$ cat config.mk
export PLATFORM = asap7
export DESIGN_NAME = saes_iterative_core
export DESIGN_NICKNAME = d
export VERILOG_FILES = /design/src/rtl/saes_pkg.sv /design/src/rtl/KeySchedule.sv /design/src/rtl/saes_round.sv /design/src/rtl/saes_iterative_core.sv
export SDC_FILE = /design/constraint.sdc
export NUM_CORES = 1
export LEC_CHECK = 0
export BUFFER_PORTS_ARGS = -buffer_cell BUFx4_ASAP7_75t_R
export CORE_UTILIZATION = 35
export CORNER = BC
export DETAILED_ROUTE_END_ITERATION = 10
export PLACE_DENSITY_LB_ADDON = 0.15
export SETUP_SLACK_MARGIN = 30.0
export SLEW_MARGIN = 20
export SYNTH_ARGS = -nofsm -noshare
export SYNTH_HDL_FRONTEND = slang
export SYNTH_SLANG_ARGS = --single-unit
export TNS_END_PERCENT = 30
$ cat constraint.sdc
# times in ps, capacitances in fF
create_clock -name clk -period 495 [get_ports clk]
set_input_delay 74.25 -clock clk [delete_from_list [all_inputs] [get_ports clk]]
set_output_delay 74.25 -clock clk [all_outputs]
set_load 2 [all_outputs]
$ cat src/rtl/saes_pkg.sv
// Shared types, constants and GF(2^4) / nibble helpers for the iterative S-AES core.
package saes_pkg;

    typedef enum logic [2:0] {
        IDLE = 3'd0,
        ADD0 = 3'd1,
        RND1 = 3'd2,
        RND2 = 3'd3,
        DONE = 3'd4
    } state_e;

    localparam logic MODE_ENC = 1'b0;
    localparam logic MODE_DEC = 1'b1;

    // Step selector for the shared round datapath
    localparam logic [1:0] STEP_ADD  = 2'd0;
    localparam logic [1:0] STEP_RND1 = 2'd1;
    localparam logic [1:0] STEP_RND2 = 2'd2;

    // Forward nibble substitution table
    function automatic logic [3:0] sbox_enc(input logic [3:0] n);
        logic [3:0] r;
        case (n)
            4'h0: r = 4'h9;  4'h1: r = 4'h4;  4'h2: r = 4'hA;  4'h3: r = 4'hB;
            4'h4: r = 4'hD;  4'h5: r = 4'h1;  4'h6: r = 4'h8;  4'h7: r = 4'h5;
            4'h8: r = 4'h6;  4'h9: r = 4'h2;  4'hA: r = 4'h0;  4'hB: r = 4'h3;
            4'hC: r = 4'hC;  4'hD: r = 4'hE;  4'hE: r = 4'hF;  4'hF: r = 4'h7;
            default: r = 4'h0;
        endcase
        return r;
    endfunction

    // Inverse nibble substitution table
    function automatic logic [3:0] sbox_dec(input logic [3:0] n);
        logic [3:0] r;
        case (n)
            4'h0: r = 4'hA;  4'h1: r = 4'h5;  4'h2: r = 4'h9;  4'h3: r = 4'hB;
            4'h4: r = 4'h1;  4'h5: r = 4'h7;  4'h6: r = 4'h8;  4'h7: r = 4'hF;
            4'h8: r = 4'h6;  4'h9: r = 4'h0;  4'hA: r = 4'h2;  4'hB: r = 4'h3;
            4'hC: r = 4'hC;  4'hD: r = 4'h4;  4'hE: r = 4'hD;  4'hF: r = 4'hE;
            default: r = 4'h0;
        endcase
        return r;
    endfunction

    // Byte-wide forward substitution used by the key expansion
    function automatic logic [7:0] sub_nib(input logic [7:0] w);
        return {sbox_enc(w[7:4]), sbox_enc(w[3:0])};
    endfunction

    // GF(2^4) multiply, reduction polynomial x^4+x+1
    function automatic logic [3:0] gf16_mul(input logic [3:0] a, input logic [3:0] b);
        logic [3:0] acc;
        logic [3:0] sh;
        acc = 4'h0;
        sh  = a;
        for (int i = 0; i < 4; i++) begin
            if (b[i]) acc = acc ^ sh;
            else      acc = acc;
            if (sh[3]) sh = {sh[2:0], 1'b0} ^ 4'h3;
            else       sh = {sh[2:0], 1'b0};
        end
        return acc;
    endfunction

    // Self-inverse: exchange the two bottom-row nibbles
    function automatic logic [15:0] shift_rows(input logic [15:0] s);
        return {s[15:12], s[3:0], s[7:4], s[11:8]};
    endfunction

    function automatic logic [15:0] mix_col(input logic [15:0] s);
        return {s[15:12] ^ gf16_mul(4'h4, s[11:8]), gf16_mul(4'h4, s[15:12]) ^ s[11:8],
                s[7:4]   ^ gf16_mul(4'h4, s[3:0]),  gf16_mul(4'h4, s[7:4])   ^ s[3:0]};
    endfunction

    function automatic logic [15:0] inv_mix_col(input logic [15:0] s);
        return {gf16_mul(4'h9, s[15:12]) ^ gf16_mul(4'h2, s[11:8]),
                gf16_mul(4'h2, s[15:12]) ^ gf16_mul(4'h9, s[11:8]),
                gf16_mul(4'h9, s[7:4])   ^ gf16_mul(4'h2, s[3:0]),
                gf16_mul(4'h2, s[7:4])   ^ gf16_mul(4'h9, s[3:0])};
    endfunction

endpackage

$ cat src/rtl/KeySchedule.sv
// Combinational S-AES key expansion: 16-bit key -> round keys k1, k2.
module KeySchedule
    import saes_pkg::*;
(
    input  logic [15:0] key,
    output logic [15:0] k1,
    output logic [15:0] k2
);
    logic [7:0] w2_s;
    logic [7:0] w3_s;
    logic [7:0] w4_s;
    logic [7:0] w5_s;

    // RotNib is a nibble swap, folded into the sub_nib argument
    assign w2_s = key[15:8] ^ 8'h80 ^ sub_nib({key[3:0], key[7:4]});
    assign w3_s = w2_s ^ key[7:0];
    assign w4_s = w2_s ^ 8'h30 ^ sub_nib({w3_s[3:0], w3_s[7:4]});
    assign w5_s = w4_s ^ w3_s;
    assign k1   = {w2_s, w3_s};
    assign k2   = {w4_s, w5_s};
endmodule

$ cat src/rtl/saes_round.sv
// Shared combinational round step for encrypt and decrypt.
module saes_round
    import saes_pkg::*;
(
    input  logic [15:0] s,
    input  logic [15:0] rk,
    input  logic        mode,
    input  logic [1:0]  step,
    output logic [15:0] s_next
);
    logic [15:0] dec_in_s;
    logic [15:0] enc_sub_s;
    logic [15:0] dec_sub_s;

    // Decrypt substitutes after the row shift, encrypt before it
    assign dec_in_s = shift_rows(s);

    for (genvar i = 0; i < 4; i++) begin : g_sbox
        assign enc_sub_s[4*i +: 4] = sbox_enc(s[4*i +: 4]);
        assign dec_sub_s[4*i +: 4] = sbox_dec(dec_in_s[4*i +: 4]);
    end

    // Select the transform for this step and direction
    always_comb begin
        s_next = s;
        case (step)
            STEP_ADD: s_next = s ^ rk;
            STEP_RND1: begin
                if (mode == MODE_DEC) s_next = inv_mix_col(dec_sub_s ^ rk);
                else                  s_next = mix_col(shift_rows(enc_sub_s)) ^ rk;
            end
            STEP_RND2: begin
                if (mode == MODE_DEC) s_next = dec_sub_s ^ rk;
                else                  s_next = shift_rows(enc_sub_s) ^ rk;
            end
            default: s_next = s;
        endcase
    end
endmodule

$ cat src/rtl/saes_iterative_core.sv
// Iterative S-AES engine: one job per handshake, three round steps on a shared datapath.
module saes_iterative_core
    import saes_pkg::*;
#(
    parameter int CNT_W = 16
) (
    input  logic             clk,
    input  logic             reset,
    input  logic             in_valid,
    output logic             in_ready,
    input  logic             in_mode,
    input  logic [15:0]      in_key,
    input  logic [15:0]      in_data,
    output logic             out_valid,
    input  logic             out_ready,
    output logic [15:0]      out_data,
    output logic             out_mode,
    output logic             busy,
    output logic [CNT_W-1:0] op_count
);
    state_e           state_r;
    state_e           next_state_s;
    logic [15:0]      s_r;
    logic [15:0]      key_r;
    logic             mode_r;
    logic             out_valid_r;
    logic             busy_r;
    logic [CNT_W-1:0] op_count_r;
    logic             in_ready_s;
    logic [1:0]       step_s;
    logic [15:0]      rk_s;
    logic [15:0]      k1_s;
    logic [15:0]      k2_s;
    logic [15:0]      round_out_s;
    logic             accept_s;
    logic             handoff_s;

    KeySchedule u_key_schedule (
        .key (key_r),
        .k1  (k1_s),
        .k2  (k2_s)
    );

    saes_round u_round (
        .s      (s_r),
        .rk     (rk_s),
        .mode   (mode_r),
        .step   (step_s),
        .s_next (round_out_s)
    );

    assign accept_s  = in_valid & in_ready_s;
    assign handoff_s = out_valid_r & out_ready;

    // State register
    always_ff @(posedge clk) begin
        if (reset) state_r <= IDLE;
        else       state_r <= next_state_s;
    end

    // Next-state, round-key and step selection; in_ready must react to out_ready this cycle
    always_comb begin
        next_state_s = state_r;
        in_ready_s   = 1'b0;
        step_s       = STEP_ADD;
        rk_s         = key_r;
        case (state_r)
            IDLE: begin
                in_ready_s = 1'b1;
                if (in_valid) next_state_s = ADD0;
                else          next_state_s = IDLE;
            end
            ADD0: begin
                step_s       = STEP_ADD;
                rk_s         = (mode_r == MODE_DEC) ? k2_s : key_r;
                next_state_s = RND1;
            end
            RND1: begin
                step_s       = STEP_RND1;
                rk_s         = k1_s;
                next_state_s = RND2;
            end
            RND2: begin
                step_s       = STEP_RND2;
                rk_s         = (mode_r == MODE_DEC) ? key_r : k2_s;
                next_state_s = DONE;
            end
            DONE: begin
                in_ready_s = out_ready;
                if (out_ready) next_state_s = in_valid ? ADD0 : IDLE;
                else           next_state_s = DONE;
            end
            default: next_state_s = IDLE;
        endcase
    end

    // Job capture and round-state update
    always_ff @(posedge clk) begin
        if (reset) begin
            s_r    <= 16'h0000;
            key_r  <= 16'h0000;
            mode_r <= MODE_ENC;
        end else if (accept_s) begin
            s_r    <= in_data;
            key_r  <= in_key;
            mode_r <= in_mode;
        end else if (state_r == ADD0 || state_r == RND1 || state_r == RND2) begin
            s_r <= round_out_s;
        end else begin
            s_r <= s_r;
        end
    end

    // Registered status flags derived from the upcoming state
    always_ff @(posedge clk) begin
        if (reset) begin
            out_valid_r <= 1'b0;
            busy_r      <= 1'b0;
        end else begin
            out_valid_r <= (next_state_s == DONE);
            busy_r      <= (next_state_s != IDLE);
        end
    end

    // Completed-handoff counter, wraps naturally
    always_ff @(posedge clk) begin
        if (reset)          op_count_r <= '0;
        else if (handoff_s) op_count_r <= op_count_r + CNT_W'(1);
        else                op_count_r <= op_count_r;
    end

    assign in_ready  = in_ready_s;
    assign out_valid = out_valid_r;
    assign out_data  = s_r;
    assign out_mode  = mode_r;
    assign busy      = busy_r;
    assign op_count  = op_count_r;
endmodule
* Word level (Yosys, flattened, before mapping) *
Memories as Yosys holds them, arrays and structs flattened. A register that Yosys moved wholly into a read port is not among the register bits.
Index checks and enable logic that the tools add are counted.
Widths: inputs -> output; s select.

storage, ports and cells
  latch bits = 0
  output and inout port bits = 36
  ROM bits = 768
  register bits after elaboration = 54
  bits of input ports = 37
  RAM bits = 0
  logic and storage cells = 268
  memories = 12

memory list
  name             words  width  read ports  clocked after Yosys merged registers in  write ports  RTL line        RTL
  (no name shown)  16     4      1           0                                        0            saes_pkg.sv:23  case (n)
  (no name shown)  16     4      1           0                                        0            saes_pkg.sv:23
  (no name shown)  16     4      1           1                                        0            saes_pkg.sv:23
  (no name shown)  16     4      1           1                                        0            saes_pkg.sv:23
  (no name shown)  16     4      1           1                                        0            saes_pkg.sv:36  case (n)
  (no name shown)  16     4      1           1                                        0            saes_pkg.sv:23
  +6 memories      -      -      -           -                                        -            -

cells by class
  bitwise logic cells = 56
  reduce and logical (&&, ||, !) cells = 8
  multiply operators = 0
  equality and inequality tests = 7
  $lt $le $gt $ge = 0
  shifts and indexed selects = 0
  divide/modulo/power cells = 0
  mux-type cells = 177
  $add $sub $neg = 1

operator list
  cell                   number
  $mux 4                 128
  $mux 16                6
  $pmux 16 s3            2
  $xor 16x16->16         4
  $mux 3                 17
  $mux 2                 16
  $xor 4x4->4            8
  $xor 8x8->8            4
  $not 2->2              13
  $not 1->1              25
  $add 16x1->16 const B  1
  $pmux 3 s5             1
  $eq 3x2->1 const B     2
  $eq 3x3->1 const B     2
  $mux 1                 5
  $pmux 2 s2             1
  $reduce_bool 4->1      1
  $eq 3x1->1 const B     1
  $logic_not 3->1        1
  $reduce_bool 3->1      1
  $and 1x1->1            2
  $eq 2x1->1 const B     1
  $eq 2x2->1 const B     1
  $logic_not 2->1        1
  4 further kinds        5

* Longest topological paths before layout *
Gate-level depths: netlist of the first run.
An unclocked memory read counts as a cell.

  word-level depth = 31
  mapped depth = 16

* Cells and area by module *
From an unflattened synthesis of the first run, not the netlist that was laid out.

second synthesis, totals
  cell total of the unflattened synthesis = 904
  area, all modules = 107.732 um2

modules (own cells, without submodules)
  module               seq. area each (um2)  area each (um2)  times used  cells an instance
  saes_round           0.000                 44.877           1           388
  saes_iterative_core  15.455                44.075           1           354
  KeySchedule          0.000                 18.779           1           162

* Least setup slack after synthesis of the first run *
No wires, ideal clock.

  path type = reg2reg
  start point = register key_r[10]
  end point = register u_round.enc_sub_s[6] (netlist name)
  arrival time = 397.0 ps
  path buffers = 2
  setup time = 15.4 ps
  setup slack = 82.6 ps
  cell stages (with the launch flop) = 16
  period minus slack after synthesis = 412.4 ps
  path through = DFFHQNx1 -> BUFx6f -> XOR2x2 -> XOR2x2 -> BUFx3 -> AND4x1 -> OR4x1 -> AOI22x1 -> OR4x2 -> XOR2x2 -> XNOR2x2 -> XNOR2x1 -> AOI211x1 -> NOR2x2 -> OA211x2 -> AND4x1

on the way
  word-level cells in the longest chain between the ends = 28
  elaborated cells on any way between the ends = 38
  those cells by class = 27 x mux; 10 x bitwise; 1 x memory

RTL lines
  what                                      RTL line                                              RTL
  start, declared                           saes_iterative_core.sv:24                             logic [15:0] key_r;
  start signal, assigned                    saes_iterative_core.sv:105                            key_r <= in_key;
  $xor 8x8->8 (*)                           KeySchedule.sv:15                                     assign w2_s = key[15:8] ^ 8'h80 ^ sub_nib({key[3:0], key[7:4]});
  $xor 8x8->8                               KeySchedule.sv:16                                     assign w3_s = w2_s ^ key[7:0];
  $mem_v2 16x4                              -
  $xor 8x8->8                               KeySchedule.sv:17                                     assign w4_s = w2_s ^ 8'h30 ^ sub_nib({w3_s[3:0], w3_s[7:4]});
  $xor 8x8->8                               KeySchedule.sv:18                                     assign w5_s = w4_s ^ w3_s;
  $mux 16, on equally long branches         saes_iterative_core.sv:85, saes_iterative_core.sv:75
  $pmux 16 s3 (*)                           saes_iterative_core.sv:67                             case (state_r)
  $xor 16x16->16                            saes_round.sv:29, saes_round.sv:33
  [11 not listed]                           -
  $mux 4                                    saes_round.sv:29                                      if (mode == MODE_DEC) s_next = inv_mix_col(dec_sub_s ^ rk);
  $mux 4                                    saes_round.sv:26                                      case (step)
  $xor 4x4->4                               saes_pkg.sv:79                                        gf16_mul(4'h9, s[7:4]) ^ gf16_mul(4'h2, s[3:0]),
  $mux 16                                   saes_round.sv:29
  $pmux 16 s3 (*)                           saes_round.sv:26
  $mux 16 (*)                               saes_iterative_core.sv:107                            end else if (state_r == ADD0 || state_r == RND1 || state_r == RND2) begin
  $mux 16 (*)                               saes_iterative_core.sv:103                            end else if (accept_s) begin
  $mux 4 (no source line) (*) (2 in a row)  -

Every way passes the cells marked *; elsewhere a longest branch is shown, timed or not. The select of a mux whose other input is x is not followed.
A chain may end at the register's enable or synchronous reset.

* Worst setup path in the final report of the first run *
  start point = register key_r[10]
  end point = register u_round.dec_sub_s[13] (netlist name)

on the way
  word-level cells in the longest chain between the ends = 27
  elaborated cells on any way between the ends = 37
  those cells by class = 27 x mux; 9 x bitwise; 1 x memory

RTL lines
  what                                      RTL line                                              RTL
  $xor 8x8->8                               KeySchedule.sv:15
  $xor 8x8->8                               KeySchedule.sv:16
  $mem_v2 16x4                              -
  $xor 8x8->8                               KeySchedule.sv:17
  $mux 16, on equally long branches         saes_iterative_core.sv:85, saes_iterative_core.sv:75
  $pmux 16 s3 (*)                           saes_iterative_core.sv:67
  $xor 16x16->16                            saes_round.sv:29, saes_round.sv:33
  $mux 4                                    saes_pkg.sv:58                                        if (b[i]) acc = acc ^ sh;
  [10 not listed]                           -
  $mux 4                                    saes_round.sv:29
  $mux 4                                    saes_round.sv:26
  $xor 4x4->4                               saes_pkg.sv:77                                        return {gf16_mul(4'h9, s[15:12]) ^ gf16_mul(4'h2, s[11:8]),
  $mux 16                                   saes_round.sv:29
  $pmux 16 s3 (*)                           saes_round.sv:26
  $mux 16 (*)                               saes_iterative_core.sv:107
  $mux 16 (*)                               saes_iterative_core.sv:103
  $mux 4 (no source line) (*) (2 in a row)  -

Marks and branches as above.

==> reports/results.md, run 1 <==
| Parameter | Value | Unit |
|---|---|---|
| Run status | finished, final reports clean | - |
| Width of the die | 21.9 | um |
| Flop2flop setup slack | 48 | ps |
| Number of routed nets with antenna violations | 0 | - |
| Primary flip-flop cell chosen by synthesis mapping | DFFHQNx1_ASAP7_75t_R | - |
| Launch point of the worst hold path | in_key[12] | - |
| Unrepaired setup endpoints after global routing | false | - |
| Pwr Density | 17500 | mW/mm2 |
| Simple-gate share of the synthesized area | 26.2 | % |
| Fraction of the mapped netlist area in compound gates | 34.5 | % |
| Cell Count, Final, Fillers Out | 1312 | - |
| Hold/Removal Path Class | input port to register | - |
| Residual DRC count | 0 | - |
| Part of the cycle the worst path needs | 90.2 | % |
| CTS hold repair buffers | 0 | - |
| Fraction of synthesized cell area taken by the top area cell type | 19.5 | % |
| Overall routing resource usage | 9.78 | % |
| R2R Path End | u_round.dec_sub_s[13]$_DFF_P_ | - |
| Number of ports placed on the die boundary | 73 | - |
| Highest achievable clock rate | 2.24 | GHz |
| Placeable core region | 392 | um2 |
| Final nets | 1198 | - |
| Worst voltage drop across the vdd grid | 3.47 | mV |
| Max-cap violation count | 0 | - |
| Height of the chip | 21.9 | um |
| Post-synthesis cell type with the largest combined area | DFFHQNx1_ASAP7_75t_R | - |
| Endpoint required time on the critical path | 540 | ps |
| Post-DP HPWL | 3070 | um |
| First-pass iteration count of the detailed router | 4 | - |
| Sequential element share of the synthesized area | 19.5 | % |
| Combinational family with the most area after synthesis | compound AO/OA/AOI/OAI gates | - |
| Critical Path End Type | register | - |
| Count of endpoints failing setup in the final report | 0 | - |
| Detailed-route vias per instance | 8.47 | - |
| R2r worst-path depth | 13 | - |
| Mapped cell area | 139 | um2 |
| Source-to-sink clock delay at the later pin of the worst-skew pair | 57 | ps |
| Area growth from synthesis to final layout | 7.41 | % |
| Number of antenna diodes | 0 | - |
| Setup repair bufs after CTS | 0 | - |
| Number of cells traversed by the worst hold path | 2 | - |
| Post-synth ARST share | 0 | % |
| Yosys reg bits | 93 | - |
| CTS tree | done | - |
| Fraction of layout cells with a size suffix above 1 | 39.4 | % |
| Beginning of the worst register-to-register path | key_r[10]$_SDFFE_PP0P_ | - |
| Total of warnings raised by yosys | 1 | - |
| Post-synthesis area per instance | 0.123 | um2 |
| Hold Slack | 41.1 | ps |
| Post-CTS Resized | 0 | - |
| Maximum fanout along the worst path | 12 | - |
| Clock root cell | BUFx4_ASAP7_75t_R | - |
| First-pass GRT wire length | 5720 | um |
| Die Outline Area | 481 | um2 |
| Crit start category | register | - |
| Syn Nets | 1172 | - |
| Path type of the worst setup path | register to register | - |
| Cell leakage power | 99.4 | nW |
| Number of global-route vias before repair | 9547 | - |
| Clock transition at the registers of the reported paths | 25 | ps |
| Routed WL per cell | 3.02 | um |
| Number of buffers inserted during clock tree synthesis | 9 | - |
| Fraction of the mapped netlist area in adder cells | 0.189 | % |
| Final critical-path required period | 447 | ps |
| Worst-margin pin slew | 129 | ps |
| Final wirelength | 3970 | um |
| Data arrival time of the critical path | 492 | ps |
| Worst slew margin relative to its limit | 59.8 | % |
| Min-Delay Endpoint | key_r[12]$_SDFFE_PP0P_ | - |
| Floorplan row count | 73 | - |
| XOR/XNOR share of the synthesized area | 12.6 | % |
| IO buf count | 72 | - |
| Placer's final routability congestion estimate | 0.598 | - |
| Maximum number of pins on one net before global-route repair | 47 | - |
| Number of design-rule violations left by the first detailed-router iteration | 240 | - |
| Final Hold Violating Endpoints | 0 | - |
| Final Slew Violations | 0 | - |
| Final setup skew | 6.89 | ps |
| Core utilization of the finished layout | 38.2 | % |
| Overflow after GRT | 0 | - |
| Count of placed standard cells including taps | 1296 | - |
| Count of different cell masters after synthesis | 46 | - |
| Synth top area cells | DFFHQNx1_ASAP7_75t_R, XNOR2x2_ASAP7_75t_R, AO21x1_ASAP7_75t_R, NAND2x1_ASAP7_75t_R, OA21x2_ASAP7_75t_R | - |
| Via count | 11100 | - |
| Setup TNS | 0 | ps |
| H-tree Lvls | 3 | - |
| Maximum clock path buffer count | 2 | - |
| Number of sinks handled by clock tree synthesis | 93 | - |
| Post-Syn Instances | 1135 | - |
| Effective utilization at floorplan | 35.5 | % |
[kinds of logic after synthesis]
family,Yosys count
AOI/OAI and AO/OA,393
xor gates and xnor gates,108
adders and majority gates,2
buffers and inverters,158
DFF,93
and+or+nand+nor,381
[how the worst max path moves through the flow]
| stage | start | endpoint | depth (start not counted) |
|---|---|---|---|
| after floorplan | key_r[10]$_SDFFE_PP0P_ | u_round.enc_sub_s[6]$_DFF_P_ | 15 |
| after global placement | key_r[10]$_SDFFE_PP0P_ | u_round.enc_sub_s[1]$_DFF_P_ | 14 |
| after detailed placement | key_r[10]$_SDFFE_PP0P_ | u_round.enc_sub_s[1]$_DFF_P_ | 14 |
| after CTS | key_r[10]$_SDFFE_PP0P_ | u_round.dec_sub_s[13]$_DFF_P_ | 13 |
| after global routing | key_r[10]$_SDFFE_PP0P_ | u_round.enc_sub_s[1]$_DFF_P_ | 14 |
| final | key_r[10]$_SDFFE_PP0P_ | u_round.dec_sub_s[13]$_DFF_P_ | 13 |
[state kept, by name, summed over array words and instances, names as in the netlist, named ones only]
register	count
busy	1
key_r	16
op_count	16
out_data	16
out_mode	1
out_valid	1
state_r	2
u_round.dec_sub_s	16
u_round.enc_sub_s	16
[final cells by class]
| cell class | instances | area, um2 |
|---|---|---|
| Fill cell | 1919 | 242 |
| Sequential cell | 93 | 27.1 |
| Tap cell | 146 | 4.26 |
| Inverter | 71 | 3.15 |
| Timing Repair Buffer | 102 | 10.1 |
| Clock inverter | 3 | 0.539 |
| Multi-Input combinational cell | 884 | 102 |
| Clock buffer | 13 | 2.14 |
[critical path, cell delays in order, from the launching register on]
cell and delay (ps):
DFFHQNx1_ASAP7_75t_R 59, XOR2x2_ASAP7_75t_R 38, XOR2x2_ASAP7_75t_R 41, AO211x2_ASAP7_75t_R 25, AND4x1_ASAP7_75t_R 35, XNOR2x2_ASAP7_75t_R 30
OAI21x1_ASAP7_75t_R 24, XOR2x2_ASAP7_75t_R 29, AO221x1_ASAP7_75t_R 21, OA211x2_ASAP7_75t_R 25, OR3x1_ASAP7_75t_R 43, NAND2x1_ASAP7_75t_R 18
AND4x1_ASAP7_75t_R 23, OR2x2_ASAP7_75t_R 14
[routing by layer]
| layer | routed length [um] | track usage [%] | part of all wire, % |
|---|---|---|---|
| M3 | 1970 | 20.1 | 50 |
| M2 | 1600 | 22.6 | 40 |
| M6 | 0 | 0 | 0 |
| M7 | 0 | 0 | 0 |
| M5 | 83 | 2.01 | 2.1 |
| M4 | 317 | 2.54 | 8.0 |
[synth_stat cells, drive strengths merged (41+ instances only)]
library cell,instances
INV,71
DFFHQN,93
XNOR2,83
OA21,59
OAI21,41
NAND2,71
BUF,87
AND3,53
OA211,49
OR3,57
AO21,106
AND2,64
[metrics by stage]
step | instance area, um2 | power [mW] | setup WS (ps)
global placement | 147 | 2.39 | 57.3
floorplan | 139 | 2.20 | 82.6
finish | 150 | 2.62 | 48.4
detailed placement | 147 | 2.39 | 54.9
global route | 150 | 2.70 | 40.0
CTS | 150 | 2.62 | 56.9
[power by group]
part	switching, mW	internal, mW	leakage (nW)	total [mW]
combinational	0.923	0.960	82.6	1.88
sequential	0.0986	0.409	14.6	0.508
clock	0.112	0.121	2.18	0.233
[cells in the final DEF (no fill, tap or decap), drive strengths merged, types with 19 or more instances in the layout]
master / Yosys / final
INV: 71 / 73
DFFHQN: 93 / 93
OR3: 57 / 57
XNOR2: 83 / 83
OA21: 59 / 59
AO21: 106 / 106
AND3: 53 / 53
BUF: 87 / 115
AND2: 64 / 64
NAND2: 71 / 71
OA211: 49 / 49
OR4: 26 / 26
AND4: 30 / 30
AOI21: 31 / 31
NOR2: 25 / 25
XOR2: 25 / 25
OAI21: 41 / 41
OR2: 19 / 19
Note: power is estimated with default switching activity, not from simulation.
==> run 2, diff against run 1 <==
CORE_MARGIN = 0.75   (was not set)
==> run 2 against run 1 <==
Compared with the run above:
- worst setup slack better by 1.1 ps
- first-iteration DRC count unchanged
- highest routed layer unchanged
- clock skew down 2.3 ps
- die area down 4.5%
- maximum frequency up 0.24%
- register-to-register slack about the same
- cell count down 0.15%
- worst hold slack better by 1.7 ps
==> reports/results.md, run 2 (synthesized netlist as in run 1, its figures left out) <==
| Parameter | Value | Unit |
|---|---|---|
| Max-cap violation count | 0 | - |
| Residual DRC count | 0 | - |
| Floorplan row count | 73 | - |
| Core utilization of the finished layout | 37.8 | % |
| Critical path destination | u_round.dec_sub_s[9]$_DFF_P_ | - |
| Critical path buffer and inverter count | 0 | - |
| Cell Count, Final, Fillers Out | 1310 | - |
| Critical Path Stages | 13 | - |
| Crit start category | register | - |
| Number of antenna diodes | 0 | - |
| Final Slew Violations | 0 | - |
| Routed WL per cell | 3.07 | um |
| Part of the cycle the worst path needs | 90.0 | % |
| First-pass iteration count of the detailed router | 4 | - |
| Clock root cell | BUFx4_ASAP7_75t_R | - |
| Highest achievable clock rate | 2.24 | GHz |
| Width of the die | 21.4 | um |
| Final wirelength | 4020 | um |
| Post-CTS Resized | 0 | - |
| Clock transition at the registers of the reported paths | 24 | ps |
| Final nets | 1196 | - |
| Endpoint required time on the critical path | 542 | ps |
| Unrepaired setup endpoints after global routing | false | - |
| Most common library cell in the layout ignoring fill and taps | AO21x1_ASAP7_75t_R | - |
| Effective utilization at floorplan | 35.4 | % |
| Setup TNS | 0 | ps |
| Cell with the biggest individual delay on the critical path | DFFHQNx1_ASAP7_75t_R | - |
| Detailed-route vias per instance | 8.46 | - |
| Pwr Density | 17400 | mW/mm2 |
| Die Outline Area | 460 | um2 |
| Setup slack at placement | 51.4 | ps |
| Power after layout | 2.58 | mW |
| Number of routed nets with antenna violations | 0 | - |
| Number of sinks handled by clock tree synthesis | 93 | - |
| Number of ports placed on the die boundary | 73 | - |
| Cell leakage power | 98.6 | nW |
| Count of endpoints failing setup in the final report | 0 | - |
| CTS hold repair buffers | 0 | - |
| Number of buffers inserted during clock tree synthesis | 9 | - |
| Hold/Removal Path Class | input port to register | - |
| Maximum clock path buffer count | 2 | - |
| Via count | 11100 | - |
| Highest-count cells in the layout ignoring fill and taps | AO21x1_ASAP7_75t_R, DFFHQNx1_ASAP7_75t_R, BUFx4_ASAP7_75t_R | - |
| Post-DP HPWL | 3030 | um |
| Design Area, Final | 149 | um2 |
| Number of design-rule violations left by the first detailed-router iteration | 240 | - |
| Placer's final routability congestion estimate | 0.590 | - |
| Final critical-path required period | 446 | ps |
| Setup repair bufs after CTS | 0 | - |
| Critical Path End Type | register | - |
| Final Hold Violating Endpoints | 0 | - |
| Area growth from synthesis to final layout | 6.69 | % |
| Worst slew margin relative to its limit | 62.0 | % |
| Path type of the worst setup path | register to register | - |
| Final setup skew | 4.60 | ps |
| Hold Slack | 42.8 | ps |
| Fraction of layout cells with a size suffix above 1 | 39.3 | % |
| Number of global-route vias before repair | 9693 | - |
| CP max stage delay | 59 | ps |
| Run status | finished, final reports clean | - |
| First-pass GRT wire length | 5780 | um |
| H-tree Lvls | 3 | - |
| Count of placed standard cells including taps | 1294 | - |
| Worst-margin pin slew | 122 | ps |
| Top delay family on crit path | simple AND/OR/NAND/NOR gates | - |
| Maximum fanout along the worst path | 14 | - |
| Data arrival time of the critical path | 493 | ps |
| Source-to-sink clock delay at the later pin of the worst-skew pair | 55 | ps |
| Overflow after GRT | 0 | - |
| Smallest setup slack after layout | 49.5 | ps |
| Maximum number of pins on one net before global-route repair | 43 | - |
| CTS tree | done | - |
| Worst voltage drop across the vdd grid | 3.08 | mV |
| R2r worst-path depth | 13 | - |
| Overall routing resource usage | 10.4 | % |
| List of cells traversed by the critical path | XOR2x2 -> XNOR2x1 -> OA21x2 -> OR4x1 -> OA211x2 -> OR5x1 -> AND3x1 -> OA21x2 -> OA31x2 -> OR3x1 -> NAND2x1 -> AO211x2 -> AND3x1 | - |
| Placeable core region | 393 | um2 |
| Flop2flop setup slack | 49 | ps |
| Critical path launch point | key_r[10]$_SDFFE_PP0P_ | - |
| R2R Path End | u_round.dec_sub_s[9]$_DFF_P_ | - |
| Post-Place Cell Area | 147 | um2 |
| Height of the chip | 21.4 | um |
| IO buf count | 72 | - |
| Beginning of the worst register-to-register path | key_r[10]$_SDFFE_PP0P_ | - |
[run 2: cell count changes in the layout (fill, tap and decap cells not counted), sizes merged]
| cell | change |
|---|---|
| BUF | -2 |
| INV | +1 |
| CKINVDC | -1 |
[run 2: how the worst min path moves through the flow]
stage,from,to,cells after the start
after CTS,in_key[12],key_r[12]$_SDFFE_PP0P_,2
after global placement,op_count[14]$_SDFFE_PP0P_,op_count[14]$_SDFFE_PP0P_,2
after global routing,in_key[11],key_r[11]$_SDFFE_PP0P_,2
after detailed placement,op_count[2]$_SDFFE_PP0P_,op_count[2]$_SDFFE_PP0P_,2
final,in_key[11],key_r[11]$_SDFFE_PP0P_,2
after floorplan,op_count[14]$_SDFFE_PP0P_,op_count[14]$_SDFFE_PP0P_,2
[run 2: worst reg2reg max path, stage delays in order, from the launching register on]
cell	delay, ps
DFFHQNx1_ASAP7_75t_R	59
XOR2x2_ASAP7_75t_R	37
XNOR2x1_ASAP7_75t_R	38
OA21x2_ASAP7_75t_R	31
OR4x1_ASAP7_75t_R	33
OA211x2_ASAP7_75t_R	32
OR5x1_ASAP7_75t_R	42
AND3x1_ASAP7_75t_R	23
OA21x2_ASAP7_75t_R	19
OA31x2_ASAP7_75t_R	20
OR3x1_ASAP7_75t_R	38
NAND2x1_ASAP7_75t_R	24
AO211x2_ASAP7_75t_R	26
AND3x1_ASAP7_75t_R	17
[run 2: layout make-up]
type | instances | area, um2
inverters | 71 | 3.15
clock inverters | 3 | 0.292
multi-input cells | 884 | 102
well taps | 146 | 4.26
fillers | 1981 | 244
repair buffers | 100 | 9.86
flip-flops and latches | 93 | 27.1
clock buffers | 13 | 1.62
[run 2: routing by layer]
metal  track usage [%]  wire, um  vias up
M4                2.60       283       80
M5                1.95        73        0
M3                21.2      1980      581
M2                24.8      1690     6269
M7                   0         0        -
M6                   0         0        0
M1                   -         -     4152
[run 2: where the power goes]
part / internal [mW] / total [mW] / switching (mW) / leakage, nW
combinational: 0.958 / 1.87 / 0.913 / 82.4
sequential: 0.409 / 0.512 / 0.103 / 14.6
clock: 0.0850 / 0.195 / 0.110 / 1.54
==> run 3, diff against run 2 <==
GPL_ROUTABILITY_DRIVEN = 0   (was not set)
clock period = 538 ps   (was 495 ps; I/O delays follow)
==> run 3 against run 2 <==
Compared with the run above:
- critical path depth did not move
- clock-buffer cell count fell by 1
- via count fell by 2.2%
- register-to-register slack improved by 38 ps
- worst setup slack improved by 38 ps
- clock power barely moved
- cell area fell by 0.50%
- utilization fell by 0.19 points
- sequential share of layout area rose by 0.092 points
- combinational power fell by 8%
- routed wire length fell by 1.5%
- critical path type unchanged
- critical endpoint is now u_round.enc_sub_s[1]$_DFF_P_
==> reports/results.md, run 3 (synthesized netlist as in run 1, its figures left out) <==
| Parameter | Value | Unit |
|---|---|---|
| Run status | finished, final reports clean | - |
| Detailed-route vias per instance | 8.36 | - |
| H-tree Lvls | 3 | - |
| Number of buffers inserted during clock tree synthesis | 9 | - |
| Overall routing resource usage | 10.3 | % |
| Height of the chip | 21.4 | um |
| Critical path launch point | state_r[1]$_SDFF_PP0_ | - |
| Maximum number of pins on one net before global-route repair | 44 | - |
| Number of ports placed on the die boundary | 73 | - |
| Crit start category | register | - |
| Highest achievable clock rate | 2.22 | GHz |
| Setup slack at placement | 88.8 | ps |
| Critical Path End Type | register | - |
| Data arrival time of the critical path | 505 | ps |
| Width of the die | 21.4 | um |
| Min-Delay Endpoint | op_count[11]$_SDFFE_PP0P_ | - |
| Max-cap violation count | 0 | - |
| Count of endpoints failing setup in the final report | 0 | - |
| Highest-count cells in the layout ignoring fill and taps | AO21x1_ASAP7_75t_R, DFFHQNx1_ASAP7_75t_R, BUFx4_ASAP7_75t_R | - |
| Number of sinks handled by clock tree synthesis | 93 | - |
| Number of cells traversed by the worst hold path | 2 | - |
| Path type of the worst setup path | register to register | - |
| Wire length on M4 | 257 | um |
| Unrepaired setup endpoints after global routing | false | - |
| CTS tree | done | - |
| Final setup skew | 5.01 | ps |
| Flop2flop setup slack | 87 | ps |
| R2r worst-path depth | 13 | - |
| Worst slew margin relative to its limit | 58.5 | % |
| Most common library cell in the layout ignoring fill and taps | AO21x1_ASAP7_75t_R | - |
| Residual DRC count | 0 | - |
| Launch point of the worst hold path | op_count[10]$_SDFFE_PP0P_ | - |
| Number of routed nets with antenna violations | 0 | - |
| Effective utilization at floorplan | 35.4 | % |
| Via count | 10800 | - |
| Setup repair bufs after CTS | 0 | - |
| Post-CTS Resized | 0 | - |
| Final critical-path required period | 451 | ps |
| Routed WL per cell | 3.06 | um |
| Worst voltage drop across the vdd grid | 3.56 | mV |
| Number of antenna diodes | 0 | - |
| Post-route M2 wirelength | 1650 | um |
| Clock transition at the registers of the reported paths | 25 | ps |
| Floorplan row count | 73 | - |
| Part of the cycle the worst path needs | 83.7 | % |
| Smallest setup slack after layout | 87.4 | ps |
| Worst-margin pin slew | 133 | ps |
| Endpoint required time on the critical path | 593 | ps |
| Final wirelength | 3960 | um |
| Placeable core region | 393 | um2 |
| Final nets | 1182 | - |
| Beginning of the worst register-to-register path | state_r[1]$_SDFF_PP0_ | - |
| Cell leakage power | 97.6 | nW |
| CTS hold repair buffers | 0 | - |
| First-pass iteration count of the detailed router | 4 | - |
| Clock root cell | BUFx4_ASAP7_75t_R | - |
| Fraction of layout cells with a size suffix above 1 | 38.5 | % |
| Hold/Removal Path Class | register to register | - |
| Pwr Density | 16100 | mW/mm2 |
| IO buf count | 72 | - |
| R2R Path End | u_round.enc_sub_s[1]$_DFF_P_ | - |
| Final Hold Violating Endpoints | 0 | - |
| Post-DP HPWL | 2970 | um |
| Source-to-sink clock delay at the later pin of the worst-skew pair | 56 | ps |
| First-pass GRT wire length | 5710 | um |
| Maximum fanout along the worst path | 13 | - |
| Number of global-route vias before repair | 9590 | - |
| Number of design-rule violations left by the first detailed-router iteration | 289 | - |
| Maximum clock path buffer count | 2 | - |
| Final Slew Violations | 0 | - |
| Die Outline Area | 460 | um2 |
| Setup TNS | 0 | ps |
| Routed length on M3 | 1980 | um |
| Overflow after GRT | 0 | - |
| Area growth from synthesis to final layout | 6.16 | % |
-- run 3: cell types whose count changed in the layout (fill, tap and decap cells not counted) --
| cell | delta |
|---|---|
| CKINVDCx6p67_ASAP7_75t_R | +1 |
| BUFx6f_ASAP7_75t_R | +1 |
| INVx5_ASAP7_75t_R | +1 |
| BUFx3_ASAP7_75t_R | -15 |
| BUFx4f_ASAP7_75t_R | -1 |
| BUFx12_ASAP7_75t_R | -1 |
| BUFx24_ASAP7_75t_R | +1 |
| INVx6_ASAP7_75t_R | -1 |
-- run 3: routing by layer --
metal  share of wire, %  track usage, %  vias to the layer above
M1                    -               -                     4121
M2                   42            23.9                     6126
M3                   50            21.4                      523
M4                  6.5            2.80                       69
M5                  1.8            1.83                        0
M6                    0               0                        0
M7                    0               0                        -
-- run 3: layout make-up --
type	instances	area (um2)
inverter	71	3.15
clock buffer	12	1.71
tap	146	4.26
sequential	93	27.1
clock inverter	4	0.627
multi-input combinational	884	102
fill	1927	245
timing repair buffer	86	8.69
-- run 3: critical path, stage by stage (launching register included) --
cell	delay, ps
DFFHQNx1_ASAP7_75t_R	60
INVx1_ASAP7_75t_R	34
OR3x1_ASAP7_75t_R	61
AO21x1_ASAP7_75t_R	40
AND4x1_ASAP7_75t_R	19
OA211x2_ASAP7_75t_R	21
OR5x1_ASAP7_75t_R	41
AND3x1_ASAP7_75t_R	22
OA21x2_ASAP7_75t_R	19
OA31x2_ASAP7_75t_R	19
OR3x1_ASAP7_75t_R	36
OR3x1_ASAP7_75t_R	27
OR2x2_ASAP7_75t_R	17
OA211x2_ASAP7_75t_R	26
-- run 3: power breakdown --
part           internal, mW  switching [mW]
Clock                0.0881           0.107
Sequential            0.377          0.0936
Combinational         0.875           0.840
Total                  1.34            1.04
-- run 3: how the worst max path moves through the flow --
| stage | slack, ps | cells after the start | endpoint |
|---|---|---|---|
| 2_1_floorplan | 126 | 15 | u_round.enc_sub_s[6]$_DFF_P_ |
| 3_3_place_gp | 94 | 13 | u_round.enc_sub_s[1]$_DFF_P_ |
| 3_5_place_dp | 89 | 13 | u_round.enc_sub_s[1]$_DFF_P_ |
| 4_1_cts | 93 | 13 | u_round.enc_sub_s[1]$_DFF_P_ |
| 5_1_grt | 74 | 13 | u_round.enc_sub_s[1]$_DFF_P_ |
| 6_report | 87 | 13 | u_round.enc_sub_s[1]$_DFF_P_ |
-- run 3: stage by stage --
step | instances | total power, mW | util [%] | area, um2 | hold slack [ps]
after floorplan | 1135 | 2.03 | - | 139 | 45.7
after global placement | 1280 | 2.19 | 37.0 | 145 | 47.4
after detailed placement | 1280 | 2.19 | 37.0 | 145 | 47.7
after CTS | 1296 | 2.38 | 37.6 | 148 | 46.3
after global routing | 1296 | 2.46 | 37.6 | 148 | 43.1
final | 1296 | 2.38 | 37.6 | 148 | 47.8
